--- config.mk ---
export PLATFORM = asap7
export DESIGN_NAME = uart_tx_sync
export DESIGN_NICKNAME = d
export VERILOG_FILES = /design/src/rtl/uart_tx_pkg.sv /design/src/rtl/baud_tick_gen.sv /design/src/rtl/uart_tx_sync.sv
export SDC_FILE = /design/constraint.sdc
export NUM_CORES = 1
export LEC_CHECK = 0
export ABC_AREA = 1
export BUFFER_PORTS_ARGS = -buffer_cell BUFx2_ASAP7_75t_R
export CAP_MARGIN = 40
export CORE_ASPECT_RATIO = 1.2
export CORE_MARGIN = 1
export CORE_UTILIZATION = 58
export CORNER = BC
export CTS_BUF_LIST = BUFx16f_ASAP7_75t_R
export DETAILED_ROUTE_END_ITERATION = 8
export PLACE_DENSITY = 0.79
export RECOVER_POWER = 50
export SYNTH_ARGS = -nofsm -noshare
export SYNTH_HDL_FRONTEND = slang
export SYNTH_HIERARCHICAL = 1
export SYNTH_MINIMUM_KEEP_SIZE = 0
export SYNTH_SLANG_ARGS = --single-unit
--- constraint.sdc ---
# times in ps, capacitances in fF
create_clock -name clk -period 420 [get_ports clk]
set_clock_uncertainty 15 [all_clocks]
set_input_delay 63 -clock clk [delete_from_list [all_inputs] [get_ports clk]]
set_output_delay 63 -clock clk [all_outputs]
set_load 5 [all_outputs]
--- src/rtl/uart_tx_pkg.sv ---
// Shared types and constants for the synchronous UART transmitter.
package uart_tx_pkg;

  typedef enum logic [1:0] {
    StIdle,
    StStart,
    StData,
    StStop
  } tx_state_e;

  localparam logic IdleLevel = 1'b1;

  // Counter width for values 0..n-1, never narrower than one bit.
  function automatic int unsigned cnt_width(input int unsigned n);
    return (n > 1) ? $clog2(n) : 1;
  endfunction

endpackage

--- src/rtl/baud_tick_gen.sv ---
// Bit-period timer: pulses tick on the last cycle of each CLKS_PER_BIT window while enabled.
module baud_tick_gen
  import uart_tx_pkg::*;
#(
  parameter int unsigned CLKS_PER_BIT = 4
) (
  input  logic clk,
  input  logic rst,
  input  logic en,
  output logic tick
);

  localparam int unsigned CntW = cnt_width(CLKS_PER_BIT);
  localparam logic [CntW-1:0] CntMax = CntW'(CLKS_PER_BIT - 1);

  logic [CntW-1:0] cnt_q, cnt_d;

  assign tick = en && (cnt_q == CntMax);

  // Held at zero while disabled so every frame starts phase-aligned to its accept edge.
  always_comb begin
    cnt_d = cnt_q;
    if (!en || tick) begin
      cnt_d = '0;
    end else begin
      cnt_d = cnt_q + CntW'(1);
    end
  end

  always_ff @(posedge clk) begin
    if (rst) begin
      cnt_q <= '0;
    end else begin
      cnt_q <= cnt_d;
    end
  end

endmodule

--- src/rtl/uart_tx_sync.sv ---
// UART transmitter: start bit, DATA_W payload bits LSB first, one stop bit; all outputs registered.
module uart_tx_sync
  import uart_tx_pkg::*;
#(
  parameter int unsigned DATA_W       = 8,
  parameter int unsigned CLKS_PER_BIT = 4
) (
  input  logic              clk,
  input  logic              rst,
  input  logic [DATA_W-1:0] tx_data,
  input  logic              tx_valid,
  output logic              tx_ready,
  output logic              tx_out,
  output logic              busy
);

  localparam int unsigned BitCntW = cnt_width(DATA_W);
  localparam logic [BitCntW-1:0] LastBit = BitCntW'(DATA_W - 1);

  tx_state_e           state_q, state_d;
  logic [DATA_W-1:0]   shift_q, shift_d;
  logic [BitCntW-1:0]  bit_cnt_q, bit_cnt_d;
  logic                tx_out_q, tx_out_d;
  logic                ready_q, ready_d;
  logic                busy_q;
  logic                tick_en;
  logic                tick;

  assign tick_en = (state_q != StIdle);

  baud_tick_gen #(
    .CLKS_PER_BIT(CLKS_PER_BIT)
  ) u_baud_tick_gen (
    .clk (clk),
    .rst (rst),
    .en  (tick_en),
    .tick(tick)
  );

  always_comb begin
    state_d   = state_q;
    shift_d   = shift_q;
    bit_cnt_d = bit_cnt_q;
    tx_out_d  = tx_out_q;
    ready_d   = ready_q;
    unique case (state_q)
      StIdle: begin
        tx_out_d = IdleLevel;
        if (tx_valid && ready_q) begin
          shift_d   = tx_data;
          bit_cnt_d = '0;
          tx_out_d  = ~IdleLevel;
          ready_d   = 1'b0;
          state_d   = StStart;
        end
      end
      StStart: begin
        if (tick) begin
          tx_out_d  = shift_q[0];
          shift_d   = shift_q >> 1;
          bit_cnt_d = '0;
          state_d   = StData;
        end
      end
      StData: begin
        if (tick) begin
          if (bit_cnt_q == LastBit) begin
            tx_out_d = IdleLevel;
            state_d  = StStop;
          end else begin
            tx_out_d  = shift_q[0];
            shift_d   = shift_q >> 1;
            bit_cnt_d = bit_cnt_q + BitCntW'(1);
          end
        end
      end
      StStop: begin
        if (tick) begin
          ready_d = 1'b1;
          state_d = StIdle;
        end
      end
      default: state_d = StIdle;
    endcase
  end

  always_ff @(posedge clk) begin
    if (rst) begin
      state_q   <= StIdle;
      shift_q   <= '0;
      bit_cnt_q <= '0;
      tx_out_q  <= IdleLevel;
      ready_q   <= 1'b1;
      busy_q    <= 1'b0;
    end else begin
      state_q   <= state_d;
      shift_q   <= shift_d;
      bit_cnt_q <= bit_cnt_d;
      tx_out_q  <= tx_out_d;
      ready_q   <= ready_d;
      busy_q    <= ~ready_d;
    end
  end

  assign tx_ready = ready_q;
  assign tx_out   = tx_out_q;
  assign busy     = busy_q;

endmodule

Word-level counts from Yosys, hierarchy flattened
Index checks and enable logic that the tools add are counted.
{"block": "word_totals", "register_bits": 18, "input_bits": 11, "out_inout_bits": 3, "word_cells": 56}
{"block": "classes", "addsub": 2, "eq_ne": 11, "muxes": 24, "n_bitwise": 1, "reduce_logical": 11}
{"op": "2-to-1 mux 8 bit", "n": 4}
{"op": "case mux 8 bit (3 select lines)", "n": 1}
{"op": "2-to-1 mux 3 bit", "n": 4}
{"op": "2-to-1 mux 2 bit", "n": 5}
{"op": "AND reduction 5 bit", "n": 2}
{"op": "case mux 3 bit (3 select lines)", "n": 1}
{"op": "case mux 2 bit (4 select lines)", "n": 1}
{"op": "== test 2 bit (second input constant)", "n": 3}
{"op": "2-to-1 mux 1 bit", "n": 6}
{"op": "!= test 2 x 1 -> 1 bit (second input constant)", "n": 3}
{"op": "!= test 2 bit (second input constant)", "n": 3}
{"op": "adder 3 x 1 -> 3 bit (second input constant)", "n": 1}
{"op": "== test 3 bit (second input constant)", "n": 1}
{"op": "case mux 1 bit (3 select lines)", "n": 1}
{"op": "AND reduction 3 bit", "n": 1}
{"op": "nonzero test 3 bit", "n": 1}
{"op": "adder 2 x 1 -> 2 bit (second input constant)", "n": 1}
{"op": "== test 2 x 1 -> 1 bit (second input constant)", "n": 1}
{"op": "logical AND 1 bit", "n": 2}
{"op": "zero test 2 bit", "n": 1}
{"op": "case mux 1 bit (2 select lines)", "n": 1}
{"op": "nonzero test 2 bit", "n": 1}
{"op": "OR reduction 2 bit", "n": 1}
{"op": "zero test 1 bit", "n": 1}
{"op": "2 further kinds", "n": 2}

Logic depth before layout (Yosys ltp)
Gate-level depths: netlist (run 1).
{"block": "depth", "ltp_word": 5, "ltp_mapped": 8, "depth_no_buf": 8}

Modules after synthesis
Netlist (run 1), hierarchy kept.
{"mod": "uart_tx_sync", "n_inst": 1, "cells_per_inst": 135, "area_each_um2": 15.703, "seq_area_each_um2": 4.666}
{"mod": "baud_tick_gen", "n_inst": 1, "cells_per_inst": 11, "area_each_um2": 1.312, "seq_area_each_um2": 0.583}

Least setup slack after synthesis (run 1)
Ideal clock, no wire load.
{"block": "synth_timing", "path_type": "reg-to-reg", "startpoint": "reg state_q[1]", "endpoint": "reg shift_q[7]", "setup_ps": 15.4, "arrival_ps": 191.7, "required_time_ps": 389.6, "path_slack_ps": 197.9, "path_stages_with_launch": 9, "n_path_buf": 1, "period_less_slack_ps": 222.1, "cell_sequence": "DFFHQNx1 > NAND2x2 > AND3x2 > AOI21x1 > NOR2x1 > NAND3x2 > BUFx12f > AND2x4 > NOR2x2"}
{"block": "synth_between", "elab_chain_len": 4, "elab_cells_between_ends": 12, "classes_between": "6 x eq/ne; 1 x mux; 5 x reduce/logical"}
{"item": "start, declared", "line_no": "uart_tx_sync.sv:20", "source": "tx_state_e state_q, state_d;"}
{"item": "start signal, assigned", "line_no": "uart_tx_sync.sv:89", "source": "state_q <= StIdle;"}
{"item": "start signal, assigned", "line_no": "uart_tx_sync.sv:96", "source": "state_q <= state_d;"}
{"item": "nonzero test 2 bit (*)", "line_no": "uart_tx_sync.sv:29", "source": "assign tick_en = (state_q != StIdle);"}
{"item": "net tick_en", "line_no": "uart_tx_sync.sv:26", "source": "logic tick_en;"}
{"item": "logical AND 1 bit (*)", "line_no": "baud_tick_gen.sv:18", "source": "assign tick = en && (cnt_q == CntMax);"}
{"item": "net tick", "line_no": "uart_tx_sync.sv:27", "source": "logic tick;"}
{"item": "!= test 2 x 1 -> 1 bit (no source line)"}
{"item": "AND reduction 5 bit (no source line) (*)"}
{"item": "end signal, assigned", "line_no": "uart_tx_sync.sv:97", "source": "shift_q <= shift_d;"}
{"item": "end, declared", "line_no": "uart_tx_sync.sv:21", "source": "logic [DATA_W-1:0] shift_q, shift_d;"}
The timed path passes the listed nets; every way through them passes the cells marked *.
A chain may end at the register's enable or synchronous reset.

Worst setup path after layout (run 1)
{"block": "layout_timing", "startpoint": "reg state_q[1]", "endpoint": "reg shift_q[5]"}
Same word-level chain as after synthesis.

==> results of run 1 <==
[stage by stage]
| stage | cells | instance area [sq um] | worst slack (ps) |
|---|---|---|---|
| finish | 201 | 19.6 | 180 |
| floorplan | 146 | 17.0 | 198 |
| CTS | 201 | 19.7 | 192 |
| global route | 201 | 19.6 | 173 |
| detailed placement | 197 | 18.7 | 189 |
| global placement | 197 | 18.7 | 191 |
[report_power, final]
part / switching (W) / internal [W]
Clock: 0.0000281 / 0.0000659
Sequential: 0.0000141 / 0.0000990
Combinational: 0.000131 / 0.0000790
[critical path, cell delays in order (launching register included)]
cell and delay [ps]:
DFFHQNx1 50, NAND2x1 34, AND3x1 32, AOI21x1 13, NOR2x1 22, NAND3x2 25, AND2x2 26, NOR2x1 8
[routing by layer]
layer	part of all wire (%)	GRT usage, %	up-vias	wire, um
M1	-	-	463	-
M2	41	12.1	550	97
M3	49	12.8	31	116
M4	5.9	2.09	10	14
M5	3.8	2.71	0	9
M6	0	0	0	0
M7	0	0	-	0
[path summary, 6_finish.rpt]
| path | start | end |
|---|---|---|
| max reg2reg | state_q[1]$_SDFFE_PP0P_ | shift_q[5]$_SDFFE_PP0P_ |
| min reg2reg | bit_cnt_q[2]$_SDFFE_PP0P_ | bit_cnt_q[2]$_SDFFE_PP0P_ |
| min | bit_cnt_q[2]$_SDFFE_PP0P_ | bit_cnt_q[2]$_SDFFE_PP0P_ |
| max | state_q[1]$_SDFFE_PP0P_ | shift_q[5]$_SDFFE_PP0P_ |
[synthesized netlist by cell type]
cell,number
NOR2x1,22
AND2x4,1
BUFx2,2
INVx4,1
NAND3x1,2
BUFx4f,1
NOR2x2,1
NAND2x1,36
AO31x2,1
AND3x2,1
NAND2x2,2
INVx2,4
AO21x1,3
OAI21x1,12
BUFx12f,1
OR2x2,1
OA21x2,2
AND2x2,9
DFFHQNx1,18
AOI21x1,5
NAND3x2,1
INVx1,19
NOR3x1,1
[flip-flops by register name, indices dropped and copies added (netlist names)]
signal / count
u_baud_tick_gen/cnt_q: 2
busy: 1
tx_out: 1
state_q: 2
bit_cnt_q: 3
tx_ready: 1
shift_q: 8
[cells by family (layout without fill, tap and decap cells)]
logic type             after synthesis  after routing  share of synthesized area, %
flip-flops                          18             18                          30.8
AO/OA/AOI/OAI                       23             23                          15.8
AND/OR/NAND/NOR                     77             77                          43.5
buffers and inverters               28             41                          9.85
[cells in the final DEF (no fill, tap or decap), drive strengths merged]
cell	count
AO21	3
OR2	1
OAI21	12
NOR2	23
AOI21	5
AND3	1
NAND3	3
AND2	10
NOR3	1
NAND2	38
AO31	1
OA21	2
INV	25
DFFHQN	18
BUF	16
[area by class of cell]
cell class                      count  area [sq um]
Clock buffer                        3         0.962
Clock inverter                      1        0.0583
Fill cell                         167          8.27
Inverter                           24          1.14
Multi-Input combinational cell    100          10.0
Sequential cell                    18          5.25
Tap cell                           42          1.22
Timing Repair Buffer               13         0.948
==> results.py, run 1 <==
metrics = {
    "power_and_ir_drop": {
        "ir_worst_vdd_mv": 10.0,
        "leakagePower_nw": 11.8,
        "power.total_w": 0.000417,
        "p_per_area_nw_per_um2": 21300,
    },
    "detailed_routing": {
        "drc_errors": 0,
        "first_pass_iters": 2,
        "vias": 1054,
        "post_drt_wl_per_cell_um": 1.18,
        "drt_iter0_drc": 32,
        "routed_wl_um": 238,
        "avgViaCountPerCell": 5.24,
        "ant_nets": 0,
    },
    "grt": {
        "gr-total-overflow": 0,
        "grt_pass1_vias": 1075,
        "grt_max_degree": 18,
        "track_usage_pct": 6.09,
        "grt_pass1_wl_um": 433,
    },
    "worst_setup_path": {
        "required_ps": 423,
        "reg2reg_slack_ps": 180,
        "worst_setup_path_end_kind": "flip-flop",
        "crit_arrival_ps": 244,
        "crit_path_start_kind": "flip-flop",
        "crit_type": "flip-flop to flip-flop",
        "worst-path-max-fanout": 17,
        "r2r_cells": 7,
    },
    "status": {
        "status": "finished, final reports clean",
    },
    "clock_network": {
        "cts_tree": "built",
        "cts.path.max_buffers": 2,
        "ctsHoldBuffers": 0,
        "clkSlewWorstSetupHoldPaths_ps": 9,
        "cts_root_buf": "BUFx16f",
        "cts_setup_buffers": 0,
        "post_cts.resized_instances": 0,
        "clk_latency_ps": 29,
        "htree_levels": 1,
        "numCtsBuffers": 3,
        "cts_num_sinks": 18,
    },
    "timing": {
        "setup_violations": 0,
        "slew_headroom_pct": 67.7,
        "finalCriticalPeriod_ps": 240,
        "finalHoldViolCount": 0,
        "max_freq_mhz": 4160,
        "maxSlewViolCount": 0,
        "fin_crit_sh_pct": 57.2,
        "tns_ps": 0,
        "worstMarginPinSlew_ps": 103,
        "hold-worst-slack_ps": 26.5,
        "rsz0062_at_grt": "no",
    },
    "synth": {
        "syn-num-nets": 157,
        "mappedNetlistArea_sq_um": 17.0,
        "ys_ff_latch": 18,
        "synth.distinct_cells": 23,
        "ys_warn_count": 33,
        "avgSynthCellArea_sq_um": 0.117,
        "syn_inst": 146,
        "synth_top_area_share_pct": 30.8,
        "yosysTopAreaCell": "DFFHQNx1",
        "synth.yosys.seq_area_share_pct": 30.8,
        "synth.area.top_cells": "DFFHQNx1, NAND2x1, NOR2x1",
    },
    "floorplan": {
        "fp.dieW_um": 6.94,
        "io_pins": 14,
        "core_area_sq_um": 27.9,
        "dieArea_sq_um": 55.1,
        "start_util_pct": 61.1,
        "fp-row-count": 21,
        "die_y_um": 7.93,
    },
    "cells_and_area": {
        "n_antenna_cell": 0,
        "utilization_pct": 70.3,
        "fin_nets": 171,
        "areaGrowthSynthToFinish_pct": 15.2,
        "drive_above_1_share_pct": 23.9,
    },
    "min_path": {
        "min_path_type": "flip-flop to flip-flop",
        "whs_path_depth": 1,
    },
    "flow_run": {
        "drv_cap": 0,
    },
    "placement": {
        "routabilityCongestion": 0.476,
        "io_buffer_count": 13,
        "place_hpwl_um": 188,
    },
}
Note: power is estimated with default switching activity, not from simulation.
==> inputs of run 2 (changes only) <==
--- a/config.mk
+++ b/config.mk
@@ -10,11 +10,11 @@
 export CAP_MARGIN = 40
 export CORE_ASPECT_RATIO = 1.2
 export CORE_MARGIN = 1
-export CORE_UTILIZATION = 58
+export CORE_UTILIZATION = 52
 export CORNER = BC
 export CTS_BUF_LIST = BUFx16f_ASAP7_75t_R
 export DETAILED_ROUTE_END_ITERATION = 8
-export PLACE_DENSITY = 0.79
+export PLACE_DENSITY = 0.75
 export RECOVER_POWER = 50
 export SYNTH_ARGS = -nofsm -noshare
 export SYNTH_HDL_FRONTEND = slang
==> constraint.sdc (replaced) <==
# times in ps, capacitances in fF
create_clock -name clk -period 215 [get_ports clk]
set_clock_uncertainty 15 [all_clocks]
set_input_delay 32.25 -clock clk [delete_from_list [all_inputs] [get_ports clk]]
set_output_delay 32.25 -clock clk [all_outputs]
set_load 5 [all_outputs]
==> results.py, run 2 (synthesis results as in run 1) <==
metrics = {
    "status": {
        "status": "finished, final reports clean",
    },
    "power_and_ir_drop": {
        "ir_worst_vdd_mv": 21.6,
        "power_frac_seq_pct": 26.6,
        "p_per_area_nw_per_um2": 41300,
        "power.internal_w": 0.000494,
        "leakagePower_nw": 12.4,
        "switching_share_pct": 41.0,
        "combPwrFrac_pct": 51.8,
        "power_frac_clock_pct": 21.6,
        "power_switching_w": 0.000343,
    },
    "clock_network": {
        "ctsHoldBuffers": 0,
        "clk_latency_ps": 29,
        "cts_setup_buffers": 0,
        "cts.path.max_buffers": 2,
        "numCtsBuffers": 3,
        "cts_tree": "built",
        "cts_num_sinks": 18,
        "htree_levels": 1,
        "clkSlewWorstSetupHoldPaths_ps": 8,
        "post_cts.resized_instances": 0,
        "cts_root_buf": "BUFx16f",
    },
    "floorplan": {
        "fp.dieW_um": 7.22,
        "start_util_pct": 55.3,
        "die_y_um": 8.27,
        "fp-row-count": 22,
        "dieArea_sq_um": 59.7,
        "io_pins": 14,
        "core_area_sq_um": 30.8,
    },
    "cells_and_area": {
        "final_common_cell": "NAND2x1",
        "n_antenna_cell": 0,
        "reg_top3": "shift_q: 8 flops, bit_cnt_q: 3 flops",
        "areaGrowthSynthToFinish_pct": 19.1,
        "drive_above_1_share_pct": 28.0,
        "final_cell_area_sq_um": 20.3,
        "largest_register_ffs": 8,
        "mostFrequentLayoutCells": "NAND2x1, NOR2x1, INVx1",
        "top_register": "shift_q",
        "fin_nets": 176,
    },
    "worst_setup_path": {
        "worst_setup_path_end_kind": "flip-flop",
        "worst-path-max-fanout": 17,
        "crit_path_start_kind": "flip-flop",
        "crit_type": "flip-flop to flip-flop",
        "crit_arrival_ps": 209,
        "required_ps": 218,
    },
    "detailed_routing": {
        "vias": 1071,
        "m2_length_um": 89,
        "first_pass_iters": 2,
        "post_drt_wl_per_cell_um": 1.17,
        "m4_length_um": 16,
        "m3_length_um": 130,
        "avgViaCountPerCell": 5.15,
        "ant_nets": 0,
        "drt_iter0_drc": 3,
        "drc_errors": 0,
        "routed_wl_um": 243,
    },
    "grt": {
        "grt_max_degree": 18,
        "track_usage_pct": 5.75,
        "grt_pass1_wl_um": 422,
        "grt_pass1_vias": 1069,
        "gr-total-overflow": 0,
    },
    "timing": {
        "rsz0062_at_grt": "no",
        "setup_violations": 0,
        "maxSlewViolCount": 0,
        "finalCriticalPeriod_ps": 207,
        "max_freq_mhz": 4840,
        "worstMarginPinSlew_ps": 110,
        "hold-worst-slack_ps": 2.62,
        "slew_headroom_pct": 65.7,
        "fin_crit_sh_pct": 96.0,
        "finalHoldViolCount": 0,
    },
    "flow_run": {
        "drv_cap": 0,
    },
    "min_path": {
        "min_path_type": "primary input to flip-flop",
    },
    "placement": {
        "place_hpwl_um": 194,
        "routabilityCongestion": 0.462,
        "placed_area_sq_um": 19.3,
        "io_buffer_count": 13,
    },
}
-- run 2: cell types whose count changed in the layout (fill, tap and decap cells not counted) --
cell,before,now
AND3x4,0,1
DFFHQNx2,0,2
DFFHQNx1,18,16
NAND2x1,37,36
INVx2,4,3
NAND2x2,1,2
BUFx2,13,14
BUFx3,0,4
AND3x1,1,0
INVx1,20,21
-- run 2: final timing paths --
kind                                  start                        end  slack [ps]  cells after the start
hold / removal                          rst  bit_cnt_q[1]$_SDFFE_PP0P_           3                      2
setup reg to reg    state_q[0]$_SDFFE_PP0P_    shift_q[3]$_SDFFE_PP0P_           8                      7
setup / recovery    state_q[0]$_SDFFE_PP0P_    shift_q[3]$_SDFFE_PP0P_           8                      7
hold reg to reg   bit_cnt_q[2]$_SDFFE_PP0P_  bit_cnt_q[2]$_SDFFE_PP0P_          27                      1
-- run 2: critical path, cell delays in order, from the launching register on --
cell and delay (ps):
DFFHQNx2 52, NAND2x2 15, AND3x4 23, AOI21x1 10, NOR2x1 17, NAND3x2 25, AND2x2 27, NOR2x1 8
-- run 2: area by class of cell --
| class | instances | area [sq um] |
|---|---|---|
| fill | 168 | 10.5 |
| multi-input combinational | 100 | 10.2 |
| sequential | 18 | 5.28 |
| timing repair buffer | 18 | 1.37 |
| tap | 44 | 1.28 |
| inverter | 24 | 1.14 |
| clock buffer | 3 | 0.962 |
| clock inverter | 1 | 0.0437 |
-- run 2: power groups by stage --
stage	combinational [W]	sequential, W	clock [W]
5_1_grt	0.000454	0.000224	0.000186
2_1_floorplan	0.000407	0.000225	0
3_5_place_dp	0.000438	0.000226	0
4_1_cts	0.000440	0.000223	0.000182
3_3_place_gp	0.000433	0.000225	0
6_report	0.000433	0.000222	0.000181
-- run 2: per-layer routing --
metal	global-route usage [%]	share of wire, %
M2	11.2	37
M3	11.6	53
M4	2.65	6.6
M5	2.62	2.9
M6	0	0
M7	0	0
-- run 2: per-stage QoR --
| stage | power (W) | utilization [%] | TNS, ps | worst slack (ps) | std cells |
|---|---|---|---|---|---|
| detailed placement | 0.000664 | 62.6 | 0 | 8.91 | 204 |
| floorplan | 0.000632 | - | -0.166 | -0.166 | 146 |
| global route | 0.000864 | 65.8 | 0 | 4.94 | 208 |
| CTS | 0.000845 | 65.9 | 0 | 10.8 | 208 |
| finish | 0.000836 | 65.8 | 0 | 8.50 | 208 |
| global placement | 0.000659 | 62.6 | 0 | 11.6 | 204 |
==> inputs of run 3 (changes only) <==
--- a/config.mk
+++ b/config.mk
@@ -12,7 +12,6 @@
 export CORE_MARGIN = 1
 export CORE_UTILIZATION = 52
 export CORNER = BC
-export CTS_BUF_LIST = BUFx16f_ASAP7_75t_R
 export DETAILED_ROUTE_END_ITERATION = 8
 export PLACE_DENSITY = 0.75
 export RECOVER_POWER = 50
==> results.py, run 3 (synthesis results as in run 1) <==
metrics = {
    "clock_network": {
        "htree_levels": 1,
        "clk_latency_ps": 33,
        "cts_tree": "built",
        "post_cts.resized_instances": 0,
        "cts.path.max_buffers": 2,
        "cts_setup_buffers": 0,
        "numCtsBuffers": 3,
        "cts_root_buf": "BUFx2",
        "ctsHoldBuffers": 1,
        "cts_num_sinks": 18,
        "clkSlewWorstSetupHoldPaths_ps": 24,
    },
    "floorplan": {
        "dieArea_sq_um": 59.7,
        "core_area_sq_um": 30.8,
        "die_y_um": 8.27,
        "io_pins": 14,
        "fp.dieW_um": 7.22,
        "start_util_pct": 55.3,
        "fp-row-count": 22,
    },
    "cells_and_area": {
        "final_cells": 209,
        "seq_area_sq_um": 5.28,
        "reg_top3": "shift_q: 8 flops, bit_cnt_q: 3 flops",
        "largest_register_ffs": 8,
        "utilization_pct": 63.7,
        "fill_cells": 174,
        "drive_above_1_share_pct": 29.7,
        "final_common_cell": "NAND2x1",
        "fin_nets": 177,
        "top_register": "shift_q",
        "n_antenna_cell": 0,
        "areaGrowthSynthToFinish_pct": 15.3,
        "multi_input_area_sq_um": 10.2,
        "mostFrequentLayoutCells": "NAND2x1, NOR2x1, BUFx2",
    },
    "worst_setup_path": {
        "crit_path_start_kind": "flip-flop",
        "cp_cell_sequence": "NAND2x2 -> AND3x4 -> AOI21x1 -> NOR2x1 -> NAND3x2 -> AND2x2 -> NOR2x1",
        "critPathMaxStageDelay_ps": 56,
        "crit_top_cell": "NOR2x1",
        "worst-path-max-fanout": 17,
        "crit_type": "flip-flop to flip-flop",
        "slowest_stage": "DFFHQNx2",
        "crit_arrival_ps": 217,
        "r2r_cells": 7,
        "required_ps": 224,
        "worst_setup_path_end_kind": "flip-flop",
    },
    "power_and_ir_drop": {
        "combPwrFrac_pct": 60.3,
        "ir_worst_vdd_mv": 16.6,
        "power_frac_clock_pct": 9.0,
        "p_per_area_nw_per_um2": 36500,
        "power_frac_seq_pct": 30.7,
        "power_switching_w": 0.000329,
        "leakagePower_nw": 11.7,
        "power.total_w": 0.000716,
        "power.internal_w": 0.000387,
        "switching_share_pct": 46.0,
    },
    "timing": {
        "maxSlewViolCount": 0,
        "worstMarginPinSlew_ps": 108,
        "slew_headroom_pct": 66.2,
        "hold-worst-slack_ps": 6.27,
        "fin_crit_sh_pct": 96.7,
        "finalHoldViolCount": 0,
        "finalCriticalPeriod_ps": 208,
        "tns_ps": 0,
        "max_freq_mhz": 4810,
        "rsz0062_at_grt": "no",
        "setup_violations": 0,
    },
    "detailed_routing": {
        "m2_length_um": 88,
        "m3_length_um": 127,
        "avgViaCountPerCell": 5.06,
        "vias": 1057,
        "post_drt_wl_per_cell_um": 1.13,
        "m4_length_um": 16,
        "drc_errors": 0,
        "ant_nets": 0,
        "routed_wl_um": 237,
        "drt_iter0_drc": 12,
        "first_pass_iters": 2,
    },
    "placement": {
        "dp.cells": 204,
        "routabilityCongestion": 0.462,
        "place_hpwl_um": 194,
        "io_buffer_count": 13,
    },
    "min_path": {
        "min_path_type": "primary input to flip-flop",
        "whs_path_depth": 3,
    },
    "grt": {
        "grt_pass1_vias": 1078,
        "track_usage_pct": 5.50,
        "grt_pass1_wl_um": 421,
        "grt_max_degree": 18,
        "gr-total-overflow": 0,
    },
    "status": {
        "status": "finished, final reports clean",
    },
    "flow_run": {
        "drv_cap": 0,
    },
}
[run 3: cell count changes in the layout (fill, tap and decap cells not counted), sizes merged]
| cell | previous run | this run |
|---|---|---|
| BUF | 21 | 23 |
| INV | 25 | 24 |
[run 3: stage by stage]
stage,worst slack [ps],cell area (sq um)
finish,7.19,19.6
CTS,8.30,19.7
detailed placement,8.91,19.3
global placement,11.6,19.3
global route,1.97,19.6
floorplan,-0.166,17.1
[run 3: area by class of cell]
class / instances / area share, %
flip-flops and latches: 18 / 26.9
repair buffers: 19 / 7.28
clock buffers: 4 / 1.49
inverters: 24 / 5.87
well taps: 44 / 6.54
multi-input cells: 100 / 51.9
[run 3: critical path, delay by kind of cell, from the launching register on]
family | cells | cell delay [ps]
compound gates | 1 | 10
flops | 1 | 56
simple gates | 6 | 114
[run 3: final timing paths]
| kind | startpoint | end | slack, ps |
|---|---|---|---|
| worst max-delay path | state_q[0]$_SDFFE_PP0P_ | shift_q[3]$_SDFFE_PP0P_ | 7 |
| worst min-delay path | rst | bit_cnt_q[1]$_SDFFE_PP0P_ | 6 |
| worst max register to register | state_q[0]$_SDFFE_PP0P_ | shift_q[3]$_SDFFE_PP0P_ | 7 |
| worst min register to register | bit_cnt_q[2]$_SDFFE_PP0P_ | bit_cnt_q[2]$_SDFFE_PP0P_ | 27 |
[run 3: power by group through the flow]
| stage | sequential, W | combinational, W | clock [W] |
|---|---|---|---|
| CTS | 0.000220 | 0.000440 | 0.0000652 |
| global placement | 0.000225 | 0.000433 | 0 |
| finish | 0.000220 | 0.000432 | 0.0000643 |
| global route | 0.000222 | 0.000453 | 0.0000689 |
| floorplan | 0.000225 | 0.000407 | 0 |
| detailed placement | 0.000226 | 0.000438 | 0 |
[run 3: layer usage]
layer	global-route usage [%]	share of wire [%]	up-vias
M7	0	0	-
M6	0	0	0
M5	1.56	1.7	0
M4	2.30	6.8	7
M3	11.9	54	26
M2	10.8	37	548
M1	-	-	476
